$ cat config.mk
export PLATFORM = ihp-sg13g2
export DESIGN_NAME = controle_posicionamento
export DESIGN_NICKNAME = d
export VERILOG_FILES = /design/src/rtl/controle_posicionamento.sv
export SDC_FILE = /design/constraint.sdc
export NUM_CORES = 1
export LEC_CHECK = 0
export ABC_AREA = 1
export BUFFER_PORTS_ARGS = -buffer_cell sg13g2_buf_2
export CAP_MARGIN = 20
export CORE_MARGIN = 22
export CORE_UTILIZATION = 40
export CTS_CLUSTER_SIZE = 5
export DETAILED_ROUTE_END_ITERATION = 8
export GPL_ROUTABILITY_DRIVEN = 1
export SLEW_MARGIN = 10
export SYNTH_ARGS = -nofsm -noshare
export SYNTH_HDL_FRONTEND = slang
export SYNTH_SLANG_ARGS = --single-unit
$ cat constraint.sdc
create_clock -name clk -period 2.39 [get_ports clk]
set_input_delay 0 -clock clk [delete_from_list [all_inputs] [get_ports clk]]
set_output_delay 0 -clock clk [all_outputs]
set_load 0.02 [all_outputs]
$ cat src/rtl/controle_posicionamento.sv
// Ship-placement sequencer for Batalha Naval: walks each player's fleet, fires the
// piece validator once per ship and waits for a memory write, a conflict or a timeout.
//
// state        | meaning
// IDLE         | waiting for inicio
// ESPERA_CONF  | waiting for the user to confirm the current ship
// DISPARA      | one-cycle validator enable, timeout counter cleared
// AGUARDA      | waiting for wrep / conflict / timeout
// ERRO         | placement rejected, waiting for confirm to retry
// PROX         | advance to next ship or player
// FIM          | both fleets placed
module controle_posicionamento #(
  parameter int N_NAVIOS = 11,
  parameter int TIMEOUT  = 64
) (
  input  logic       clk,
  input  logic       rst_n,
  input  logic       inicio,
  input  logic       confirma,
  input  logic       val_conflito_borda,
  input  logic       val_conflito_memoria,
  input  logic       val_wrep1,
  input  logic       val_wrep2,
  output logic       val_enable,
  output logic [2:0] tipo,
  output logic       jogador,
  output logic [3:0] navio_idx,
  output logic       erro,
  output logic       erro_timeout,
  output logic       fim_posicionamento,
  output logic [2:0] estado
);

  typedef enum logic [2:0] {
    IDLE        = 3'd0,
    ESPERA_CONF = 3'd1,
    DISPARA     = 3'd2,
    AGUARDA     = 3'd3,
    ERRO        = 3'd4,
    PROX        = 3'd5,
    FIM         = 3'd6
  } estado_t;

  localparam int CW = (TIMEOUT > 2) ? $clog2(TIMEOUT) : 1;

  estado_t         state_q, state_d;
  logic [CW-1:0]   cnt_q, cnt_d;
  logic [3:0]      idx_q, idx_d;
  logic            jog_q, jog_d;
  logic            erro_q, erro_d;
  logic            erro_t_q, erro_t_d;
  logic            confirma_q;
  logic            conf_pulse;
  logic            wrep_ok;

  assign conf_pulse = confirma & ~confirma_q;
  // A write strobe for the other player's memory is not an acceptance.
  assign wrep_ok    = jog_q ? val_wrep2 : val_wrep1;

  always_ff @(posedge clk or negedge rst_n) begin
    if (!rst_n) begin
      state_q    <= IDLE;
      cnt_q      <= '0;
      idx_q      <= '0;
      jog_q      <= 1'b0;
      erro_q     <= 1'b0;
      erro_t_q   <= 1'b0;
      confirma_q <= 1'b0;
    end else begin
      state_q    <= state_d;
      cnt_q      <= cnt_d;
      idx_q      <= idx_d;
      jog_q      <= jog_d;
      erro_q     <= erro_d;
      erro_t_q   <= erro_t_d;
      confirma_q <= confirma;
    end
  end

  always_comb begin
    state_d  = state_q;
    cnt_d    = cnt_q;
    idx_d    = idx_q;
    jog_d    = jog_q;
    erro_d   = erro_q;
    erro_t_d = erro_t_q;
    case (state_q)
      IDLE, FIM: begin
        if (inicio) begin
          idx_d   = '0;
          jog_d   = 1'b0;
          state_d = ESPERA_CONF;
        end
      end
      ESPERA_CONF: begin
        if (conf_pulse) state_d = DISPARA;
      end
      DISPARA: begin
        cnt_d   = '0;
        state_d = AGUARDA;
      end
      AGUARDA: begin
        cnt_d = cnt_q + CW'(1);
        if (val_conflito_borda || val_conflito_memoria) begin
          erro_d  = 1'b1;
          state_d = ERRO;
        end else if (wrep_ok) begin
          state_d = PROX;
        end else if (cnt_q == CW'(TIMEOUT - 1)) begin
          erro_d   = 1'b1;
          erro_t_d = 1'b1;
          state_d  = ERRO;
        end
      end
      ERRO: begin
        if (conf_pulse) begin
          erro_d   = 1'b0;
          erro_t_d = 1'b0;
          state_d  = DISPARA;
        end
      end
      PROX: begin
        if (idx_q < 4'(N_NAVIOS - 1)) begin
          idx_d   = idx_q + 4'd1;
          state_d = ESPERA_CONF;
        end else if (!jog_q) begin
          jog_d   = 1'b1;
          idx_d   = '0;
          state_d = ESPERA_CONF;
        end else begin
          state_d = FIM;
        end
      end
      default: state_d = IDLE;
    endcase
  end

  always_comb begin
    case (idx_q)
      4'd0:             tipo = 3'd0;
      4'd1, 4'd2:       tipo = 3'd1;
      4'd3, 4'd4:       tipo = 3'd2;
      4'd5, 4'd6, 4'd7: tipo = 3'd3;
      default:          tipo = 3'd4;
    endcase
  end

  assign val_enable         = (state_q == DISPARA);
  assign fim_posicionamento = (state_q == FIM);
  assign jogador            = jog_q;
  assign navio_idx          = idx_q;
  assign erro               = erro_q;
  assign erro_timeout       = erro_t_q;
  assign estado             = state_q;

endmodule
======== Yosys cells after proc, flatten, opt, wreduce, memory -nomap -nowiden ========
Memory sizes are Yosys's and may differ from the RTL's.
Index checks and enable logic that the tools add are counted.
Widths: inputs -> output; s select.
word-level totals
  bits in registers ....................... 17
  bits in read-only memories .............. 16
  input bits .............................. 8
  output and inout bits ................... 15
  logic and storage cells ................. 68
  memories ................................ 1
operators by class
  $add $sub $neg .......................... 2
  magnitude comparators ................... 1
  eq/ne operators ......................... 18
  muxes and demuxes ....................... 25
  bitwise gates (word level) .............. 2
  reduce and logical (&&, ||, !) cells .... 12
memories
  name              words  bits a word  read ports  clocked after Yosys merged registers in  wr ports  RTL line  RTL
  (name not given)  8      2            1           0                                        0         139       case (idx_q)
operators with widths
  kind                 number
  $mux 3               8
  $pmux 3 s5           1
  $mux 4               3
  $ne 2x2->1 const B   6
  $pmux 6 s2           1
  $eq 3x3->1 const B   3
  $ne 3x3->1 const B   3
  $reduce_and 3->1     3
  $mux 1               8
  $pmux 4 s2           1
  $add 6x1->6 const B  1
  $eq 3x2->1 const B   2
  $eq 6x6->1 const B   1
  $pmux 1 s2           3
  $reduce_bool 2->1    3
  $reduce_and 5->1     1
  $add 4x1->4 const B  1
  $lt 4x4->1 const B   1
  $ne 4x4->1 const B   1
  $reduce_and 4->1     1
  $reduce_or 2->1      2
  $eq 3x1->1 const B   1
  $logic_not 3->1      1
  $ne 2x1->1 const B   1
  3 further kinds      3

======== Longest topological paths before layout ========
Gate-level depths: netlist (run 1).
  depth in word-level cells ............... 5
  depth in mapped cells ................... 8
  depth with buffers taken out ............ 8

======== Worst setup path before layout (run 1) ========
No wires, ideal clock.
  path type ............................... register -> register
  start ................................... register state_q[0], in the netlist estado[0]
  end ..................................... register state_q[2], in the netlist estado[2]
  setup time .............................. 119 ps
  data arrival time ....................... 873 ps
  required time ........................... 2271 ps
  setup slack ............................. 1398 ps
  cell stages (with the launch flop) ...... 7
  buffers on the path ..................... 0
  period minus slack after synthesis ...... 992 ps
  path through ............................ dfrbpq_1 nand3_1 inv_4 nand3_1 nand2_2 nand2_1 nand2_1
on the way
  cells in the longest elaborated chain, start to end .. 4
  elaborated cells between the ends (all ways) .. 14
  those cells by class .................... eq/ne (9); mux (1); reduce/logical (4)
ends and longest elaborated chain
  what                                                RTL line  RTL
  from (decl)                                         46        estado_t state_q, state_d;
  from (signal assigned)                              70        state_q <= state_d;
  $eq 3x3->1, or another cell as far along            87        case (state_q)
  $reduce_or 2->1 (on tied branches)                  n/a
  $ne 2x2->1 (no line) or $ne 2x1->1 (tied branches)  n/a
  $reduce_and 3->1 (no line)                          n/a
Several ways; a longest one is shown, not always the timed one.
A chain may end at the register's enable or synchronous reset.

======== Worst setup path after layout (run 1) ========
  start ................................... register state_q[1], in the netlist estado[1]
  end ..................................... register state_q[1], in the netlist estado[1]
The elaborated chain is that of the path after synthesis.

==> results.yml, run 1 <==
drt:
  dr.pass1.iters: 4
  drcViolationCount: 0
  vias: 874
  ant_nets: 0
  vias_per_cell: 5.30
  finalWirelength_mm: 3.30
  drt-wirelength-per-cell_um: 20.0
  drtIter0Drc: 33
grt:
  grt_pass1_wl_mm: 5.53
  antenna_found_initial: 0
  grt_usage: 0.0415
  grt-ovfl-total: 0
  grt_pass1_vias: 963
  grt_start_max_net_pins: 9
synthesis:
  ys_seq_area_frac: 0.474
  synth_warnings: 1
  synth_largest_area_cell: "dfrbpq_1"
  synth_cells: 132
  synth_area_leaders: "dfrbpq_1 (47%), nand2_1 (15%), nor2_1 (8.3%), nand3_1 (6.2%), o21ai_1 (4.1%)"
  synth_top_area_frac: 0.474
  synth_fp_nets: 140
  ys_seq_elements: 17
  syn_area_sq_um: 1760
  syn_avg_cell_area_sq_um: 13.3
  ys_types: 18
sta:
  worst_pin_slew_ns: 0.267
  rsz0062_at_grt: "no"
  hold-worst-slack_ns: 0.107
  setup_viol: 0
  drv_fanout: 0
  fin_tns_setup_ns: 0
  hold_viol: 0
  post-route-min-period_ns: 1.10
  max_slew_margin: 0.894
  period_share: 0.461
  slew_viol_final: 0
  max_freq_mhz: 907
  clock_skew_ns: 0.00937
clock_tree:
  cts_buffers: 5
  cts-root-buf: "buf_2"
  cts_setup_buffers: 0
  clk_pin_slew_ns: 0.06
  clk_latency_ns: 0.20
  clock-sinks: 17
  cts.repair.resized: 0
  clockBufferDepth: 2
  htreeDepth: 2
  cts_tree: "done"
hold_path:
  hold_end: "jogador$_DFFE_PN0P_"
  holdCritPathClass: "in -> reg"
  holdPathStages: 4
  hp-start: "inicio"
die:
  die_y_um: 110
  taps: 0
  core_area_sq_um: 4230
  die_width_um: 110
  io_pins: 23
  row_count: 17
  start_util: 0.416
  die_area_sq_um: 12200
setup_path:
  path_buf_inv: 1
  critical_path.cell_chain: "nand3_1 -> inv_4 -> nand3_1 -> nand2_2 -> nand2_1 -> nand2_1"
  cpLargestDelayFamily: "simple AND/OR/NAND/NOR gates"
  crit_arrival_ns: 1.19
  cpPeakStageDelay_ns: 0.28
  critical_path_class: "reg -> reg"
  crit_path_end_kind: "flip-flop"
  cp_data_required_time_ns: 2.47
  r2r_start: "estado[1]$_DFFE_PN0P_"
  start_kind: "flip-flop"
  critPathMaxFanout: 8
  cp_slowest_cell: "nand3_1"
  regToRegSetupSlack_ns: 1.29
  r2r_cells: 6
  rr_endpoint: "estado[1]$_DFFE_PN0P_"
flow_run:
  maxCapViolCount: 0
placed_design:
  hpwl_mm: 2.67
  io_buffers: 22
  gp_congestion: 0.518
  dp.cells: 155
finish:
  drive_above_1_share: 0.194
  fin_nets: 172
  insertedDiodeCount: 0
  area_growth_pct: 17.1
  stdcell_count: 165
power_and_ir_drop:
  p_per_area_nw_per_um2: 471
  ir_worst_vdd_mv: 3.75
  p_leak_nw: 142
status:
  status: "finished, final reports clean"
-- layer usage --
layer | track usage | share of wire | up-vias | wire length, um
Metal3 | 0.0667 | 0.43 | 2 | 1420
Metal4 | 0 | 0.00061 | 0 | 2
Metal5 | 0 | 0 | - | 0
Metal1 | - | - | 497 | -
Metal2 | 0.104 | 0.57 | 375 | 1880
-- tightest hold or removal path, stage by stage --
cell and delay (ns):
buf_2 0.06, a21oi_1 0.08, o21ai_1 0.09, nand2_1 0.04
-- registers in the layout, indices dropped and copies added (netlist names) --
register	count
estado	3
erro	1
confirma_q	1
cnt_q	6
navio_idx	4
erro_timeout	1
jogador	1
-- logic make-up after synthesis --
logic type / share of synthesized area
simple gates: 0.397
compound gates: 0.0785
buf+inv: 0.0506
flops: 0.474
-- timing repair --
item	CTS	global route
hold endpoints to repair	2	0
endpoints found under the setup margin	0	0
hold buffers	2	0
-- how the worst max path moves through the flow --
stage / start / to / slack, ns / cells past startpoint
floorplan: estado[0]$_DFFE_PN0P_ / estado[2]$_DFFE_PN0P_ / 1.40 / 6
global placement: estado[0]$_DFFE_PN0P_ / estado[1]$_DFFE_PN0P_ / 1.31 / 6
detailed placement: estado[0]$_DFFE_PN0P_ / estado[1]$_DFFE_PN0P_ / 1.30 / 6
CTS: estado[0]$_DFFE_PN0P_ / estado[1]$_DFFE_PN0P_ / 1.29 / 6
global route: estado[0]$_DFFE_PN0P_ / estado[1]$_DFFE_PN0P_ / 1.16 / 6
finish: estado[1]$_DFFE_PN0P_ / estado[1]$_DFFE_PN0P_ / 1.29 / 6
-- final cells by class --
type,instances,area (sq um)
timing repair buffer,26,247
clock buffer,5,45.4
clock inverter,3,16.3
sequential,17,833
inverter,13,81.6
multi-input combinational,101,835
fill,267,2170
-- Yosys cell counts, drive strengths merged --
cell and n:
nor3 2, or2 1, a22oi 1, o21ai 8
nand2b 5, nand3 12, nor2 20, nor2b 4
dfrbpq 17, inv 13, nand3b 2, nand4 1
a21oi 6, buf 1, nand2 39
-- power by group --
part           internal [mW]  switching (mW)
Sequential             0.488          0.0453
Combinational          0.125           0.197
Clock                 0.0453          0.0676
Total                  0.658           0.310
-- per-stage QoR --
stage	worst slack, ns	area (sq um)	util	power, mW
2_1_floorplan	1.40	1760	-	0.757
3_3_place_gp	1.31	1960	0.465	0.861
3_5_place_dp	1.30	1960	0.465	0.864
4_1_cts	1.29	2060	0.487	0.978
5_1_grt	1.16	2060	0.487	1.04
6_report	1.29	2060	0.487	0.968
-- cells in the final DEF, fill, tap and decap left out, types with 4 or more instances in the layout --
cell type and instances:
inv_1 14, nor2b_1 4, dfrbpq_1 17, nand2b_1 5, nor2_1 20, nand3_1 12
a21oi_1 6, nand2_1 37, buf_2 27, o21ai_1 8
Power figures use the tool's default switching activity.
==> run 2: changes to the inputs <==
clock period = 1 ns   (was 2.39 ns; I/O delays follow)
==> run 2 against run 1 <==
Effect of this change:
- die area unchanged
- largest cell class unchanged
- worst hold slack worse by 0.018 ns
- core utilization increased by 5.8 points
- total power grew to 2.6 times the previous value
- maximum frequency increased by 15%
- flip-flop and latch count is the same
==> results.yml, run 2 (synthesis gave the netlist of run 1 again) <==
status:
  status: "finished, final reports clean"
die:
  die_y_um: 110
  taps: 0
  die_width_um: 110
  row_count: 17
  start_util: 0.416
  die_area_sq_um: 12200
  io_pins: 23
  core_area_sq_um: 4230
clock_tree:
  clk_latency_ns: 0.20
  clk_pin_slew_ns: 0.06
  clock-sinks: 17
  htreeDepth: 2
  cts-root-buf: "buf_2"
  clockBufferDepth: 2
  cts_buffers: 5
  cts_tree: "done"
sta:
  setup_viol: 0
  slew_viol_final: 0
  post-route-min-period_ns: 0.960
  clock_skew_ns: 0.00414
  max_freq_mhz: 1040
  final.setup.worst_slack_ns: 0.0401
  worst_pin_slew_ns: 0.174
  hold_viol: 0
  rsz0062_at_grt: "yes"
  max_slew_margin: 0.931
  drv_fanout: 0
  hold-worst-slack_ns: 0.0883
  period_share: 0.960
drt:
  drt-wirelength-per-cell_um: 20.3
  routed-wl-metal3_mm: 1.54
  vias: 1034
  drcViolationCount: 0
  drtIter0Drc: 47
  wl_metal2_mm: 2.15
  finalWirelength_mm: 3.82
  wl_metal4_um: 131
  vias_per_cell: 5.50
  ant_nets: 0
  dr.pass1.iters: 4
placed_design:
  dp_slack_ns: -0.0118
  detailed_place.area_sq_um: 2030
  io_buffers: 22
  gp_congestion: 0.518
  hpwl_mm: 2.77
setup_path:
  path_buf_inv: 1
  crit_path_end_kind: "flip-flop"
  crit_arrival_ns: 1.04
  cp_data_required_time_ns: 1.08
  cpPeakStageDelay_ns: 0.21
  start_kind: "flip-flop"
  cp_slowest_cell: "dfrbpq_2"
  critical_path.cell_chain: "nand2b_1 -> nor2_2 -> nand3_1 -> buf_2 -> nand2_1 -> nand3_1 -> nand2_2"
  critical_path_class: "reg -> reg"
  critPathMaxFanout: 6
  cpLargestDelayFamily: "simple AND/OR/NAND/NOR gates"
  cp_common_cell: "nand3_1"
grt:
  grt-ovfl-total: 0
  grt-busiest-layer: "Metal2"
  metal4_usage: 0
  metal2_usage: 0.112
  use_metal3: 0.0684
  antenna_found_initial: 0
  grt_start_max_net_pins: 9
  grt_pass1_vias: 963
  grt_usage: 0.0437
  grt_pass1_wl_mm: 5.71
finish:
  multi_input_area_sq_um: 869
  area_growth_pct: 31.1
  fin_nets: 195
  top_register: "cnt_q"
  insertedDiodeCount: 0
  nFillCells: 251
  largest_reg_flops: 6
  layout_commonest_cell: "nand2_1"
  final_cell_mix: "nand2_1 (33), buf_2 (29), buf_1 (21), nor2_1 (17), nand3_1 (12)"
  utilization: 0.545
  drive_above_1_share: 0.293
  seqCellArea_sq_um: 846
  final_area_sq_um: 2300
power_and_ir_drop:
  seqPwrFrac: 0.508
  clkPwrFrac: 0.107
  p_sw_mw: 0.846
  p_per_area_nw_per_um2: 1100
  p_comb_frac: 0.385
  p_leak_nw: 132
  intPower_mw: 1.69
  power_switching_share: 0.333
  ir_worst_vdd_mv: 9.09
hold_path:
  holdCritPathClass: "in -> reg"
flow_run:
  maxCapViolCount: 0
-- run 2: cell count changes in the layout (fill, tap and decap cells not counted), sizes merged --
cell and change:
buf +23
-- run 2: per-stage QoR --
step,setup TNS (ns),std cells,power [mW]
4_1_cts,0,175,2.42
2_1_floorplan,0,132,1.81
3_3_place_gp,0,164,2.11
5_1_grt,-0.115,188,2.70
6_report,0,188,2.54
3_5_place_dp,-0.0118,164,2.12
-- run 2: what timing repair did --
item | CTS | global route
pin swaps | 0 | 5
endpoints found under the hold margin | 1 | 3
hold buffers | 1 | 1
setup buffers | 2 | 12
endpoints found under the setup margin | 4 | 10
gates resized for setup | 1 | 20
-- run 2: worst paths after layout --
check / startpoint / end / slack, ns / depth (start not counted)
min in group asynchronous: rst_n / erro$_DFFE_PN0P_ / 0.37 / 2
hold / removal: inicio / jogador$_DFFE_PN0P_ / 0.09 / 4
setup reg to reg: estado[1]$_DFFE_PN0P_ / estado[2]$_DFFE_PN0P_ / 0.04 / 7
max in group asynchronous: rst_n / navio_idx[1]$_DFFE_PN0P_ / 0.40 / 3
setup / recovery: estado[1]$_DFFE_PN0P_ / estado[2]$_DFFE_PN0P_ / 0.04 / 7
hold reg to reg: erro_timeout$_DFFE_PN0P_ / erro_timeout$_DFFE_PN0P_ / 0.30 / 2
-- run 2: metal layers --
| layer | vias up | part of all wire |
|---|---|---|
| Metal5 | - | 0 |
| Metal4 | 0 | 0.034 |
| Metal3 | 18 | 0.40 |
| Metal2 | 473 | 0.56 |
| Metal1 | 543 | - |
-- run 2: area by class of cell --
cell class	instances	share of cell area
Sequential cell	17	0.367
Clock inverter	3	0.00709
Timing Repair Buffer	49	0.188
Clock buffer	5	0.0197
Multi-Input combinational cell	101	0.377
Inverter	13	0.0410
-- run 2: power by group through the flow --
stage	registers [mW]	logic, mW	clock network (mW)
final	1.29	0.978	0.272
after global routing	1.31	1.08	0.310
after CTS	1.27	0.871	0.281
after floorplan	1.34	0.475	0
after global placement	1.28	0.827	0
after detailed placement	1.28	0.835	0
-- run 2: tightest hold or removal path, stage by stage --
cell and delay [ns]:
buf_2 0.06, a21oi_1 0.07, o21ai_1 0.09, nand2_1 0.04
==> run 3: changes to the inputs <==
SETUP_SLACK_MARGIN = 0.3   (was not set)
==> run 3 against run 2 <==
Effect of this change:
- cell count is 3.7% higher
- flip-flop and latch count is the same
- register-to-register slack barely moved
- core utilization rose by 6.1 points
- worst hold slack improved by 0.026 ns
- total power is 12% higher
- maximum frequency up 0.82%
- clock skew increased by 0.0073 ns
- sequential share of layout area shrank 3.5 points
- sequential power hardly changed
- die area unchanged
- critical path type unchanged
- largest cell class unchanged
==> results.yml, run 3 (synthesis gave the netlist of run 1 again) <==
power_and_ir_drop:
  ir_worst_vdd_mv: 17.2
  p_total_mw: 2.83
  p_per_area_nw_per_um2: 1110
  p_leak_nw: 120
drt:
  vias: 1059
  vias_per_cell: 5.43
  wl_metal2_mm: 2.27
  drcViolationCount: 0
  drt-wirelength-per-cell_um: 21.5
  ant_nets: 0
  finalWirelength_mm: 4.19
  routed-wl-metal3_mm: 1.64
  drtIter0Drc: 104
  dr.pass1.iters: 4
  wl_metal4_um: 277
  highest_layer: "Metal4"
finish:
  stdcell_count: 195
  fin_nets: 202
  utilization: 0.606
  largest_reg_flops: 6
  area_growth_pct: 45.8
  drive_above_1_share: 0.472
  top_register: "cnt_q"
  final_cell_mix: "buf_2 (32), nand2_1 (23), buf_1 (19), nand2_2 (16)"
  insertedDiodeCount: 0
  layout_commonest_cell: "buf_2"
sta:
  setup_viol: 0
  period_share: 0.952
  clock_skew_ns: 0.0114
  max_slew_margin: 0.890
  slew_viol_final: 0
  post-route-min-period_ns: 0.952
  rsz0062_at_grt: "yes"
  max_freq_mhz: 1050
  worst_pin_slew_ns: 0.275
  hold_viol: 0
  drv_fanout: 0
  fin_tns_setup_ns: 0
die:
  taps: 0
  die_y_um: 110
  start_util: 0.416
  core_area_sq_um: 4230
  die_area_sq_um: 12200
  die_width_um: 110
  io_pins: 23
  row_count: 17
placed_design:
  hpwl_mm: 2.86
  gp_congestion: 0.524
  io_buffers: 22
  dp.cells: 165
clock_tree:
  cts_tree: "done"
  cts_buffers: 5
  cts-root-buf: "buf_2"
  clockBufferDepth: 2
  clk_pin_slew_ns: 0.07
  clk_latency_ns: 0.20
  htreeDepth: 2
  clock-sinks: 17
flow_run:
  maxCapViolCount: 0
setup_path:
  critical_path_class: "reg -> reg"
  start_kind: "flip-flop"
  crit_path_end_kind: "flip-flop"
  cpPeakStageDelay_ns: 0.23
  cp_common_cell: "nand2_1"
  cp_data_required_time_ns: 1.08
  cp_slowest_cell: "dfrbpq_2"
  critPathMaxFanout: 4
  crit_arrival_ns: 1.04
  critical_path.cell_chain: "buf_1 -> nand3_1 -> nand2_1 -> a21oi_1 -> nand2b_2 -> nand2_1 -> nand2_1"
grt:
  grt_pass1_vias: 999
  grt-ovfl-total: 0
  grt_start_max_net_pins: 9
  antenna_found_initial: 0
  grt_usage: 0.0478
  grt_pass1_wl_mm: 6.11
status:
  status: "finished, final reports clean"
hold_path:
  holdCritPathClass: "in -> reg"
==> run 3: cell count changes in the layout (fill, tap and decap cells not counted), sizes merged <==
cell	before	now
buf	52	59
==> run 3: what timing repair did <==
item,4_1_cts,5_1_grt
setup buffers,16,4
resized for setup,36,25
endpoints found under the setup margin,20,21
hold buffers,2,0
pin swaps,12,18
hold endpoints to repair,3,0
==> run 3: worst max-delay path: cells and delay by family (launching register included) <==
family | cells | cell delay (ns)
AND/OR/NAND/NOR | 5 | 0.44
flip-flops | 1 | 0.23
buffers and inverters | 1 | 0.08
AO/OA/AOI/OAI | 1 | 0.08
==> run 3: per-layer routing <==
layer   up-vias  global-route usage
Metal5        -                   0
Metal3       38              0.0726
Metal4        0             0.00159
Metal1      559                   -
Metal2      462               0.124
==> run 3: report_power, final <==
part	switching [mW]	internal [mW]
clock	0.171	0.108
combinational	0.678	0.584
sequential	0.102	1.19
==> run 3: worst paths after layout <==
path                                             from                       end  slack, ns  cells after the start
max in group asynchronous                       rst_n          erro$_DFFE_PN0P_       0.61                      2
min in group asynchronous                       rst_n  navio_idx[2]$_DFFE_PN0P_       0.21                      2
worst min register to register       erro$_DFFE_PN0P_          erro$_DFFE_PN0P_       0.30                      2
worst max register to register  estado[2]$_DFFE_PN0P_  navio_idx[1]$_DFFE_PN0P_       0.05                      7
worst max-delay path            estado[2]$_DFFE_PN0P_  navio_idx[1]$_DFFE_PN0P_       0.05                      7
worst min-delay path                           inicio     estado[2]$_DFFE_PN0P_       0.11                      5
==> run 3: area by class of cell <==
class	count	area, sq um
timing repair buffer	56	586
clock buffer	5	45.4
multi-input combinational	101	967
fill	237	1670
clock inverter	3	16.3
inverter	13	94.3
sequential	17	851
==> run 3: metrics by stage <==
| step | hold slack (ns) | worst slack (ns) | instance area (sq um) |
|---|---|---|---|
| 5_1_grt | 0.117 | -0.0131 | 2560 |
| 2_1_floorplan | 0.0322 | 0.0839 | 1770 |
| 4_1_cts | 0.100 | 0.0838 | 2400 |
| 6_report | 0.114 | 0.0480 | 2560 |
| 3_3_place_gp | 0.105 | 0.0134 | 2040 |
| 3_5_place_dp | 0.106 | -0.00846 | 2040 |
